==> src/rtl/seq_det_pkg.sv <==
// ----------------------------------------------------------------------------
// seq_det_pkg
// Shared constants for the detection-count display path:
//   - NUM_DIGITS / IDX_W : display width and digit-index width
//   - SEG_0..SEG_9, SEG_BLANK : active-low {g,f,e,d,c,b,a} patterns
//   - AN_RESET : anode pattern selecting digit 0 (active low)
//   - bcd_t : one BCD digit
//   - an_from_index() : active-low one-hot anode pattern for a digit index
// ----------------------------------------------------------------------------
package seq_det_pkg;

    localparam int NUM_DIGITS = 4;
    localparam int IDX_W      = $clog2(NUM_DIGITS);

    localparam logic [6:0] SEG_0     = 7'b1000000;
    localparam logic [6:0] SEG_1     = 7'b1111001;
    localparam logic [6:0] SEG_2     = 7'b0100100;
    localparam logic [6:0] SEG_3     = 7'b0110000;
    localparam logic [6:0] SEG_4     = 7'b0011001;
    localparam logic [6:0] SEG_5     = 7'b0010010;
    localparam logic [6:0] SEG_6     = 7'b0000010;
    localparam logic [6:0] SEG_7     = 7'b1111000;
    localparam logic [6:0] SEG_8     = 7'b0000000;
    localparam logic [6:0] SEG_9     = 7'b0010000;
    localparam logic [6:0] SEG_BLANK = 7'b1111111;

    localparam logic [NUM_DIGITS-1:0] AN_RESET = 4'b1110;

    typedef logic [3:0] bcd_t;

    function automatic logic [NUM_DIGITS-1:0] an_from_index(input logic [IDX_W-1:0] idx);
        return ~(NUM_DIGITS'(1) << idx);
    endfunction

endpackage

==> src/rtl/seg7_decode.sv <==
// ----------------------------------------------------------------------------
// seg7_decode
// Combinational BCD to seven-segment decoder, active-low outputs.
// Ports:
//   i_bcd   [3:0] : BCD digit; codes 10-15 decode to blank
//   i_blank       : force blank (leading-zero suppression)
//   o_seg   [6:0] : segments {g,f,e,d,c,b,a}, active low
// ----------------------------------------------------------------------------
module seg7_decode
    import seq_det_pkg::*;
(
    input  bcd_t       i_bcd,
    input  logic       i_blank,
    output logic [6:0] o_seg
);

    always_comb begin
        o_seg = SEG_BLANK;
        if (!i_blank) begin
            case (i_bcd)
                4'd0:    o_seg = SEG_0;
                4'd1:    o_seg = SEG_1;
                4'd2:    o_seg = SEG_2;
                4'd3:    o_seg = SEG_3;
                4'd4:    o_seg = SEG_4;
                4'd5:    o_seg = SEG_5;
                4'd6:    o_seg = SEG_6;
                4'd7:    o_seg = SEG_7;
                4'd8:    o_seg = SEG_8;
                4'd9:    o_seg = SEG_9;
                default: o_seg = SEG_BLANK;
            endcase
        end
    end

endmodule

==> src/rtl/det_count_display.sv <==
// ----------------------------------------------------------------------------
// det_count_display
// Counts detector events on a 4-digit BCD counter and drives a multiplexed
// 4-digit seven-segment display with leading-zero blanking and a sticky
// overflow flag shown on the digit-3 decimal point.
// Parameters:
//   REFRESH_DIV : CLK cycles each digit is displayed (2 .. 2^20)
// Ports:
//   CLK       : board clock
//   RST_N     : asynchronous active-low reset
//   detected  : detector output, asynchronous to CLK
//   CLR       : synchronous clear of count and OVF (active high)
//   SEG [6:0] : segments {g,f,e,d,c,b,a}, active low
//   DP        : decimal point, active low (lit on digit 3 while OVF)
//   AN  [3:0] : digit anodes, active-low one-hot, AN[0] = least significant
//   OVF       : sticky overflow flag
// ----------------------------------------------------------------------------
module det_count_display
    import seq_det_pkg::*;
#(
    parameter int REFRESH_DIV = 100000
)
(
    input  logic                  CLK,
    input  logic                  RST_N,
    input  logic                  detected,
    input  logic                  CLR,
    output logic [6:0]            SEG,
    output logic                  DP,
    output logic [NUM_DIGITS-1:0] AN,
    output logic                  OVF
);

    localparam int                CNT_W        = $clog2(REFRESH_DIV);
    localparam logic [CNT_W-1:0]  REFRESH_TERM = CNT_W'(REFRESH_DIV - 1);

    // ------------------------------------------------------------------
    // Synchroniser (s1, s2) plus history flop (s3) for rising-edge detect
    // ------------------------------------------------------------------
    logic r_s1, r_s2, r_s3;
    logic w_inc;

    always_ff @(posedge CLK or negedge RST_N) begin
        if (!RST_N) begin
            r_s1 <= 1'b0;
            r_s2 <= 1'b0;
            r_s3 <= 1'b0;
        end else begin
            r_s1 <= detected;
            r_s2 <= r_s1;
            r_s3 <= r_s2;
        end
    end

    assign w_inc = r_s2 & ~r_s3;

    // ------------------------------------------------------------------
    // BCD counter. Carry into digit i is inc AND all lower digits at 9,
    // written flat rather than as a chain so there is no combinational
    // loop through a single vector.
    // ------------------------------------------------------------------
    bcd_t [NUM_DIGITS-1:0] r_digits;
    bcd_t [NUM_DIGITS-1:0] w_digits_next;
    logic [NUM_DIGITS-1:0] w_nine;
    logic [NUM_DIGITS:0]   w_carry;
    logic [NUM_DIGITS-1:1] w_zero_next;
    logic [NUM_DIGITS-1:0] w_blank_next;
    logic                  r_ovf;
    logic                  w_ovf_next;

    assign w_carry[0] = w_inc;

    genvar gi;
    generate
        for (gi = 0; gi < NUM_DIGITS; gi++) begin : g_digit
            assign w_nine[gi]        = (r_digits[gi] == 4'd9);
            assign w_carry[gi+1]     = w_inc & (&w_nine[gi:0]);
            assign w_digits_next[gi] = CLR          ? 4'd0 :
                                       !w_carry[gi] ? r_digits[gi] :
                                       w_nine[gi]   ? 4'd0 :
                                                      r_digits[gi] + 4'd1;

            // A digit is blank when it and every higher digit are zero;
            // the units digit always shows.
            if (gi == 0) begin : g_units
                assign w_blank_next[gi] = 1'b0;
            end else begin : g_upper
                assign w_zero_next[gi]  = (w_digits_next[gi] == 4'd0);
                assign w_blank_next[gi] = &w_zero_next[NUM_DIGITS-1:gi];
            end
        end
    endgenerate

    // CLR wins over both a pending inc and a wrap on the same edge.
    assign w_ovf_next = CLR ? 1'b0 : (r_ovf | w_carry[NUM_DIGITS]);

    always_ff @(posedge CLK or negedge RST_N) begin
        if (!RST_N) begin
            r_digits <= '0;
            r_ovf    <= 1'b0;
        end else begin
            r_digits <= w_digits_next;
            r_ovf    <= w_ovf_next;
        end
    end

    // ------------------------------------------------------------------
    // Scan: refresh prescaler and digit index, independent of CLR/inc
    // ------------------------------------------------------------------
    logic [CNT_W-1:0] r_refresh;
    logic [IDX_W-1:0] r_index;
    logic [IDX_W-1:0] w_index_next;
    logic             w_term;

    assign w_term       = (r_refresh == REFRESH_TERM);
    assign w_index_next = w_term ? r_index + IDX_W'(1) : r_index;

    always_ff @(posedge CLK or negedge RST_N) begin
        if (!RST_N) begin
            r_refresh <= '0;
            r_index   <= '0;
        end else begin
            r_refresh <= w_term ? '0 : r_refresh + CNT_W'(1);
            r_index   <= w_index_next;
        end
    end

    // ------------------------------------------------------------------
    // Display outputs. Segment data is decoded from the next-state count
    // and next index so SEG, AN and DP all load on the same edge and always
    // agree with the count/OVF registers.
    // ------------------------------------------------------------------
    bcd_t       w_sel_bcd;
    logic       w_sel_blank;
    logic [6:0] w_seg_next;

    assign w_sel_bcd   = w_digits_next[w_index_next];
    assign w_sel_blank = w_blank_next[w_index_next];

    seg7_decode u_seg7_decode (
        .i_bcd   (w_sel_bcd),
        .i_blank (w_sel_blank),
        .o_seg   (w_seg_next)
    );

    logic [6:0]            r_seg;
    logic [NUM_DIGITS-1:0] r_an;
    logic                  r_dp;

    always_ff @(posedge CLK or negedge RST_N) begin
        if (!RST_N) begin
            r_seg <= SEG_0;
            r_an  <= AN_RESET;
            r_dp  <= 1'b1;
        end else begin
            r_seg <= w_seg_next;
            r_an  <= an_from_index(w_index_next);
            r_dp  <= ~((w_index_next == IDX_W'(NUM_DIGITS - 1)) & w_ovf_next);
        end
    end

    assign SEG = r_seg;
    assign AN  = r_an;
    assign DP  = r_dp;
    assign OVF = r_ovf;

endmodule

==> config.mk <==
export PLATFORM = asap7
export DESIGN_NAME = det_count_display
export DESIGN_NICKNAME = d
export VERILOG_FILES = /design/src/rtl/seq_det_pkg.sv /design/src/rtl/seg7_decode.sv /design/src/rtl/det_count_display.sv
export SDC_FILE = /design/constraint.sdc
export NUM_CORES = 1
export LEC_CHECK = 0
export CORE_MARGIN = 1.2
export CORE_UTILIZATION = 50
export CORNER = BC
export CTS_BUF_LIST = BUFx4_ASAP7_75t_R BUFx8_ASAP7_75t_R
export DETAILED_ROUTE_END_ITERATION = 8
export DONT_BUFFER_PORTS = 1
export HOLD_SLACK_MARGIN = 12.0
export PLACE_DENSITY = 0.8
export SYNTH_ARGS = -nofsm -noshare
export SYNTH_HDL_FRONTEND = slang
export SYNTH_SLANG_ARGS = --single-unit
==> constraint.sdc <==
# times in ps, capacitances in fF
create_clock -name CLK -period 410 [get_ports CLK]
set_input_delay 61.5 -clock CLK [delete_from_list [all_inputs] [get_ports CLK]]
set_output_delay 61.5 -clock CLK [all_outputs]
set_load 5 [all_outputs]
* After elaboration in Yosys (flattened, before gate mapping) *
Memory sizes are Yosys's and may differ from the RTL's.
Cells that the tools add are included.
Widths: inputs -> output; s select.

storage, ports and cells
  flip-flop bits (word level) = 51
  latch bits = 0
  memory bits (writable) = 0
  ROM bits = 112
  output and inout bits = 13
  logic and storage cells = 66
  memories = 1

cells by class
  $add $sub $neg = 6
  multiply operators = 0
  divide/modulo/power cells = 0
  magnitude comparators = 1
  equal/unequal tests = 6
  shift-type cells = 1
  multiplexer cells = 20
  bitwise operators = 10
  reductions and logical operators = 8

memory list
  name             words  width  rd ports  clocked after Yosys merged registers in  write ports  RTL line           RTL
  (no name shown)  16     7      1         0                                        0            seg7_decode.sv:20  case (i_bcd)

operators by type and width
  cell                   count
  $mux 4                 13
  $add 17x1->17 const B  1
  $eq 17x17->1 const B   1
  $mux 17                1
  $add 4x1->4 const B    4
  $eq 4x4->1 const B     4
  $logic_not 4->1        3
  $bmux 4 s2             1
  $mux 7                 1
  $and 1x1->1            6
  $reduce_and 3->1       2
  $not 4->4              1
  $reduce_and 2->1       2
  $reduce_and 4->1       1
  $shl 1x2->4 const A    1
  $lt 2x3->1 const B     1
  $add 2x1->2 const B    1
  $bmux 1 s2             1
  $eq 2x2->1 const B     1
  $mux 1                 2
  $mux 2                 1
  $not 1->1              2
  $or 1x1->1             1

* Logic depth before layout (Yosys ltp) *
Gate-level depths: netlist of run 1.

  word-level depth = 10
  depth in mapped cells = 11

* By module *
Synthesis of run 1 repeated with hierarchy kept, for this count alone.

unflattened totals
  cells, all modules = 296
  area, all modules = 42.092 sq um

by module, submodules not included
  module             times used  cells each  area an instance (sq um)
  det_count_display  1           266         39.104
  seg7_decode        1           30          2.989

* Worst setup path after synthesis of run 1 *
OpenSTA, ideal clock, no wires.

  path kind = register -> register
  start = reg r_refresh[0]
  end = reg r_seg[3], in the netlist SEG[3]
  arrival = 297.7 ps
  required time = 395.3 ps
  setup slack = 97.6 ps
  cell stages (with the launch flop) = 11
  path buffers = 0
  clock period less this slack = 312.4 ps
  cell sequence = DFFASRHQNx1 OR5x1 OR5x1 OA31x2 OR2x6 INVx6 AND2x4 AOI211x1 INVx2 AO21x2 AO211x2

between the ends
  word-level cells in the longest chain between the ends = 6
  elaborated cells between the ends (all ways) = 8
  classes of those cells = 1 x eq/ne; 6 x mux; 1 x memory

ends and longest elaborated chain
  item                          RTL line                  RTL
  start: declaration            det_count_display.sv:110  logic [CNT_W-1:0] r_refresh;
  start signal: assignment      det_count_display.sv:123  r_refresh <= w_term ? '0 : r_refresh + CNT_W'(1);
  $eq 17x17->1 (*)              det_count_display.sv:115  assign w_term = (r_refresh == REFRESH_TERM);
  $mux 2 (*)                    det_count_display.sv:116  assign w_index_next = w_term ? r_index + IDX_W'(1) : r_index;
  net w_index_next[0]           det_count_display.sv:112  logic [IDX_W-1:0] w_index_next;
  $bmux 4 s2                    det_count_display.sv:137  assign w_sel_bcd = w_digits_next[w_index_next];
  $mux 4 (not written as such)  det_count_display.sv:137
  $mem_v2 16x7                  --
  $mux 7 (*)                    seg7_decode.sv:19         if (!i_blank) begin
  net u_seg7_decode.o_seg[3]    seg7_decode.sv:14         output logic [6:0] o_seg
  end signal: assignment        det_count_display.sv:156  r_seg <= w_seg_next;
  end: declaration              det_count_display.sv:146  logic [6:0] r_seg;

The timed path passes the listed nets; every way through them passes the cells marked *. The select of a mux whose other input is x is not followed.

* Worst setup path after layout of run 1 *
Ends and elaborated chain as after synthesis.

==> qor.yml, run 1 <==
clocking:
  numCtsBuffers: 5
  clockBufferDepth: 2
  cts_tree: "done"
  cts_setup_buffers: 0
  cts_resized: 0
  cts_max_level: 2
  clock_latency_ps: 44
  numClockSinks: 51
  clockRootBuffer: "BUFx4"
  cts_hold_buf: 2
  clk_pin_slew_ps: 22
routing:
  ant_nets: 0
  vias: 2960
  wl_per_cell_microns: 1.77
  vias_per_cell: 6.98
  dr.first_iter.drc_count: 69
  drc: 0
  drt-total-wl_microns: 749
  drt_pass1_iterations: 3
run:
  max_cap_violations: 0
placement:
  dpl_cell_area_sq_um: 47.3
  finalWeightedCongestion: 0.575
  hpwl_microns: 557
  portBuffers: 0
worst_setup_path:
  cp_num_buf_inv: 2
  cpPeakStageDelay_ps: 59
  crit_type: "register to register"
  crit_chain: "OR5x1 > OR5x1 > OA31x2 > OR2x6 > INVx6 > AND2x4 > AOI211x1 > INVx2 > AO21x2 > AO211x2"
  cp.arrival_ps: 368
  critPathRequiredTime_ps: 443
  cpMostUsedCell: "OR5x1"
  crit_family: "simple AND/OR/NAND/NOR gates"
  end_kind: "register"
  cp_max_fo: 8
  start_kind: "register"
  cp_slowest_cell: "DFFASRHQNx1"
sta:
  slew_headroom: 0.489
  finalSetupTns_ps: 0
  final.setup_skew_ps: 3.32
  maxSlewViolCount: 0
  whs_ps: 14.6
  rsz0062_at_grt: "false"
  max_freq_mhz: 2980
  hold_viol_final: 0
  setup_violations: 0
  finalCritPeriodShare: 0.817
  tightest_slew_ps: 164
  finalCriticalPeriod_ps: 335
yosys:
  synth_cells: 304
  synthesis.area_sq_um: 43.8
  synth_cell_type_count: 40
  synth_warnings: 1
  synth_seq_cells: 51
  synth_flop_cell: "DFFASRHQNx1"
  async_flop_share: 1.00
  avgSynthCellArea_sq_um: 0.144
  seq_area_frac_synth: 0.442
layout:
  stdcell_area_sq_um: 48.2
  final_cell_mix: "DFFASRHQNx1, TIEHIx1, INVx1"
  syn_to_final_growth_pct: 10.2
  layout-drive-gt1-share: 0.205
  antenna_cells: 0
  fill_cells: 430
  layout.nets: 359
  utilization: 0.566
grt:
  grt_pass1_vias: 2669
  grt_max_degree: 52
  grt_overflow: 0
  grt_pass1_wl_mm: 1.24
  grt_usage: 0.0679
power:
  cellLeakagePower_nw: 23.3
  p_per_area_nw_per_um2: 5010
  p_total_uw: 242
  ir_drop_v: 0.00181
floorplan:
  initial_core_util: 0.513
  io_pins: 17
  core_region_area_sq_um: 85.3
  dieArea_sq_um: 138
  core.rowCount: 34
  die_w_microns: 11.8
  chipHeight_microns: 11.8
outcome:
  status: "complete, no violations"
min_path:
  hold_class: "primary input to register"
cell type report:
cell class | count | area (sq um) | area share
multi-input cells | 191 | 21.3 | 0.442
flip-flops and latches | 51 | 19.3 | 0.401
well taps | 68 | 1.98 | 0.0411
clock buffers | 5 | 0.510 | 0.0106
clock inverters | 3 | 0.233 | 0.00484
inverters | 52 | 2.39 | 0.0496
tie cells | 51 | 2.23 | 0.0463
repair buffers | 3 | 0.219 | 0.00453
power by group:
part	total (mW)	leakage [nW]	internal [mW]	switching [mW]
sequential	0.121	5.44	0.119	0.00153
combinational	0.0240	17.3	0.00627	0.0178
clock	0.0972	0.544	0.0335	0.0637
worst register-to-register path, stage by stage, from the launching register on:
cell and delay (ps):
DFFASRHQNx1 59, OR5x1 49, OR5x1 43, OA31x2 24
OR2x6 23, INVx6 8, AND2x4 17, AOI211x1 41
INVx2 20, AO21x2 17, AO211x2 21
synth_stat cells (4+ instances only):
| master | number | area share |
|---|---|---|
| AND2x2 | 16 | 0.032 |
| AND3x1 | 12 | 0.024 |
| AND4x1 | 13 | 0.030 |
| AND5x1 | 7 | 0.019 |
| AO21x1 | 16 | 0.032 |
| AO221x1 | 4 | 0.013 |
| AOI211x1 | 4 | 0.016 |
| BUFx2 | 9 | 0.015 |
| DFFASRHQNx1 | 51 | 0.44 |
| INVx1 | 49 | 0.049 |
| NAND2x1 | 14 | 0.028 |
| NOR2x1 | 10 | 0.020 |
| OA21x2 | 8 | 0.019 |
| OAI21x1 | 4 | 0.011 |
| OR2x2 | 5 | 0.010 |
| OR3x1 | 15 | 0.030 |
| OR4x1 | 14 | 0.033 |
| OR5x1 | 9 | 0.024 |
| XNOR2x2 | 12 | 0.044 |
stage by stage:
stage,std cells,worst slack (ps)
after floorplan,354,97.6
after global placement,413,89.1
after detailed placement,413,81.3
after CTS,423,78.5
final,424,74.9
after global routing,424,68.7
worst paths after layout:
check                             start  slack, ps           end  depth (start not counted)
setup / recovery           r_refresh[0]         75        SEG[3]                         10
hold / removal                 detected         15          r_s1                          1
setup reg to reg           r_refresh[0]         75        SEG[3]                         10
hold reg to reg                    r_s1         31          r_s2                          1
max in group asynchronous         RST_N        301         AN[2]                          1
min in group asynchronous         RST_N         49  r_refresh[0]                          1
per-layer routing:
metal,wire length [microns],vias to the layer above,track usage
M3,390,178,0.142
M1,-,1119,-
M4,71,15,0.0143
M7,0,-,0
M2,270,1648,0.153
M5,17,0,0.0204
M6,0,0,0
registers in the layout, indices dropped and copies added, names as in the netlist:
name	cells
r_refresh	17
DP	1
AN	4
OVF	1
r_s3	1
r_s2	1
r_s1	1
r_index	2
SEG	7
r_digits	16
kinds of logic after synthesis:
group	share of synthesized area
simple gates	0.271
flops	0.442
buf+inv	0.0696
other cells	0.00100
compound gates	0.162
xor+xnor	0.0550
No activity file was read; power rests on OpenSTA's default activity.
==> run 2: changes to the inputs <==
Settings changed: PLACE_DENSITY 0.8 to 0.82.
Clock period 410 ps to 270 ps, I/O delays scaled along.
==> run 2 against run 1 <==
  * The flow now finishes with violations (negative setup slack)
  * First-iteration DRC count increased by 68%
  * Routed wire length increased by 11%
  * Clock skew decreased by 0.10 ps
  * Combinational power increased by 82%
  * Cell count increased by 20%
  * Hold slack got worse by 2.0 ps
  * Design area increased by 16%
  * Utilization increased by 9.1 points
  * Critical path depth increased by 2
  * Sequential share of layout area decreased by 5.5 points
  * Maximum frequency increased by 14%
  * Die area unchanged
==> qor.yml, run 2 (same netlist as run 1, synthesis figures left out) <==
grt:
  grt_usage: 0.0763
  grt_overflow: 0
  grt_max_degree: 52
  grt_pass1_wl_mm: 1.41
  grt_pass1_vias: 3203
routing:
  drt-total-wl_microns: 835
  wl_per_cell_microns: 1.64
  ant_nets: 0
  drc: 0
  vias_per_cell: 6.49
  drt_pass1_iterations: 4
  vias: 3298
  dr.first_iter.drc_count: 116
placement:
  dpl_cell_area_sq_um: 53.5
  finalWeightedCongestion: 0.606
  hpwl_microns: 636
  portBuffers: 0
run:
  max_cap_violations: 0
layout:
  layout-drive-gt1-share: 0.366
  final-seq-area_sq_um: 19.3
  fill_cells: 426
  final_common_cell: "BUFx3"
  stdcell_area_sq_um: 56.0
  syn_to_final_growth_pct: 27.9
  antenna_cells: 0
  multi_input_area_sq_um: 21.6
  layout.nets: 443
  utilization: 0.656
  final_cell_mix: "BUFx3, DFFASRHQNx1, TIEHIx1"
  largest-register: "r_refresh"
  largest_register_ffs: 17
sta:
  final.setup_skew_ps: 3.22
  finalSetupTns_ps: -144
  finalCriticalPeriod_ps: 294
  hold_viol_final: 0
  setup_violations: 9
  postLayoutSetupSlackWorst_ps: -23.7
  slew_headroom: 0.450
  whs_ps: 12.6
  max_freq_mhz: 3400
  maxSlewViolCount: 0
  rsz0062_at_grt: "true"
  finalCritPeriodShare: 1.09
  tightest_slew_ps: 176
clocking:
  clk_pin_slew_ps: 22
  numClockSinks: 51
  cts_max_level: 2
  numCtsBuffers: 5
  clockBufferDepth: 2
  clock_latency_ps: 45
  cts_tree: "done"
  clockRootBuffer: "BUFx4"
worst_setup_path:
  cp_max_fo: 6
  cp.arrival_ps: 335
  critPathRequiredTime_ps: 311
  start_kind: "register"
  end_kind: "register"
  crit_type: "register to register"
floorplan:
  initial_core_util: 0.513
  io_pins: 17
  dieArea_sq_um: 138
  chipHeight_microns: 11.8
  die_w_microns: 11.8
  core_region_area_sq_um: 85.3
  core.rowCount: 34
outcome:
  status: "finished, violations left"
  violations: "negative setup slack"
power:
  p_total_uw: 379
  p_per_area_nw_per_um2: 6770
  cellLeakagePower_nw: 34.6
  ir_drop_v: 0.00258
min_path:
  hold_class: "primary input to register"
==> run 2: cell types whose count changed in the layout (fill, tap and decap cells not counted), sizes merged <==
cell,before,now
BUF,8,92
==> run 2: final timing paths <==
path	startpoint	endpoint	slack, ps	depth (start not counted)
min	CLR	r_digits[11]	13	2
max reg2reg	r_refresh[1]	SEG[5]	-24	12
min reg2reg	r_s1	r_s2	31	1
max in group asynchronous	RST_N	AN[1]	182	1
min in group asynchronous	RST_N	SEG[3]	26	1
max	r_refresh[1]	SEG[5]	-24	12
==> run 2: timing repair <==
| item | CTS | global route |
|---|---|---|
| setup endpoints to repair | 9 | 10 |
| setup buffers | 11 | 3 |
| hold endpoints to repair | 58 | 0 |
| hold buffers | 5 | 0 |
| gates resized for setup | 3 | 1 |
| cloned | 0 | 0 |
| pin swaps | 9 | 11 |
==> run 2: area by class of cell <==
cell class                      count  area share
Multi-Input combinational cell    191       0.386
Inverter                           52      0.0427
Sequential cell                    51       0.345
Tap cell                           68      0.0354
Timing Repair Buffer               87       0.137
Tie cell                           51      0.0399
Clock buffer                        5     0.00912
Clock inverter                      3     0.00495
==> run 2: critical path, cell delays in order, from the launching register on <==
cell and delay (ps):
DFFASRHQNx1 49, OR5x1 38, OR5x1 41, OA31x2 22, OR2x6 21, INVx6 7
AND2x4 16, INVx3 5, OA222x2 25, BUFx3 15, AND2x4 14, AO21x1 16
AO221x1 20
==> run 2: power by group <==
part	switching, mW	internal [mW]	total, mW
sequential	0.00170	0.181	0.182
combinational	0.0297	0.0140	0.0437
clock	0.100	0.0528	0.153
total	0.132	0.247	0.379
==> run 2: routing by layer <==
metal | routed length (microns) | GRT usage | up-vias
M1 | - | - | 1287
M2 | 281 | 0.163 | 1798
M3 | 449 | 0.170 | 194
M4 | 84 | 0.0192 | 19
M5 | 19 | 0.0165 | 0
M6 | 0 | 0 | 0
M7 | 0 | 0 | -
==> run 2: metrics by stage <==
stage	instances	setup slack, ps
after global routing	508	-30.0
after CTS	507	-20.2
final	508	-23.7
after detailed placement	483	-28.7
after global placement	483	-23.0
after floorplan	354	-36.9
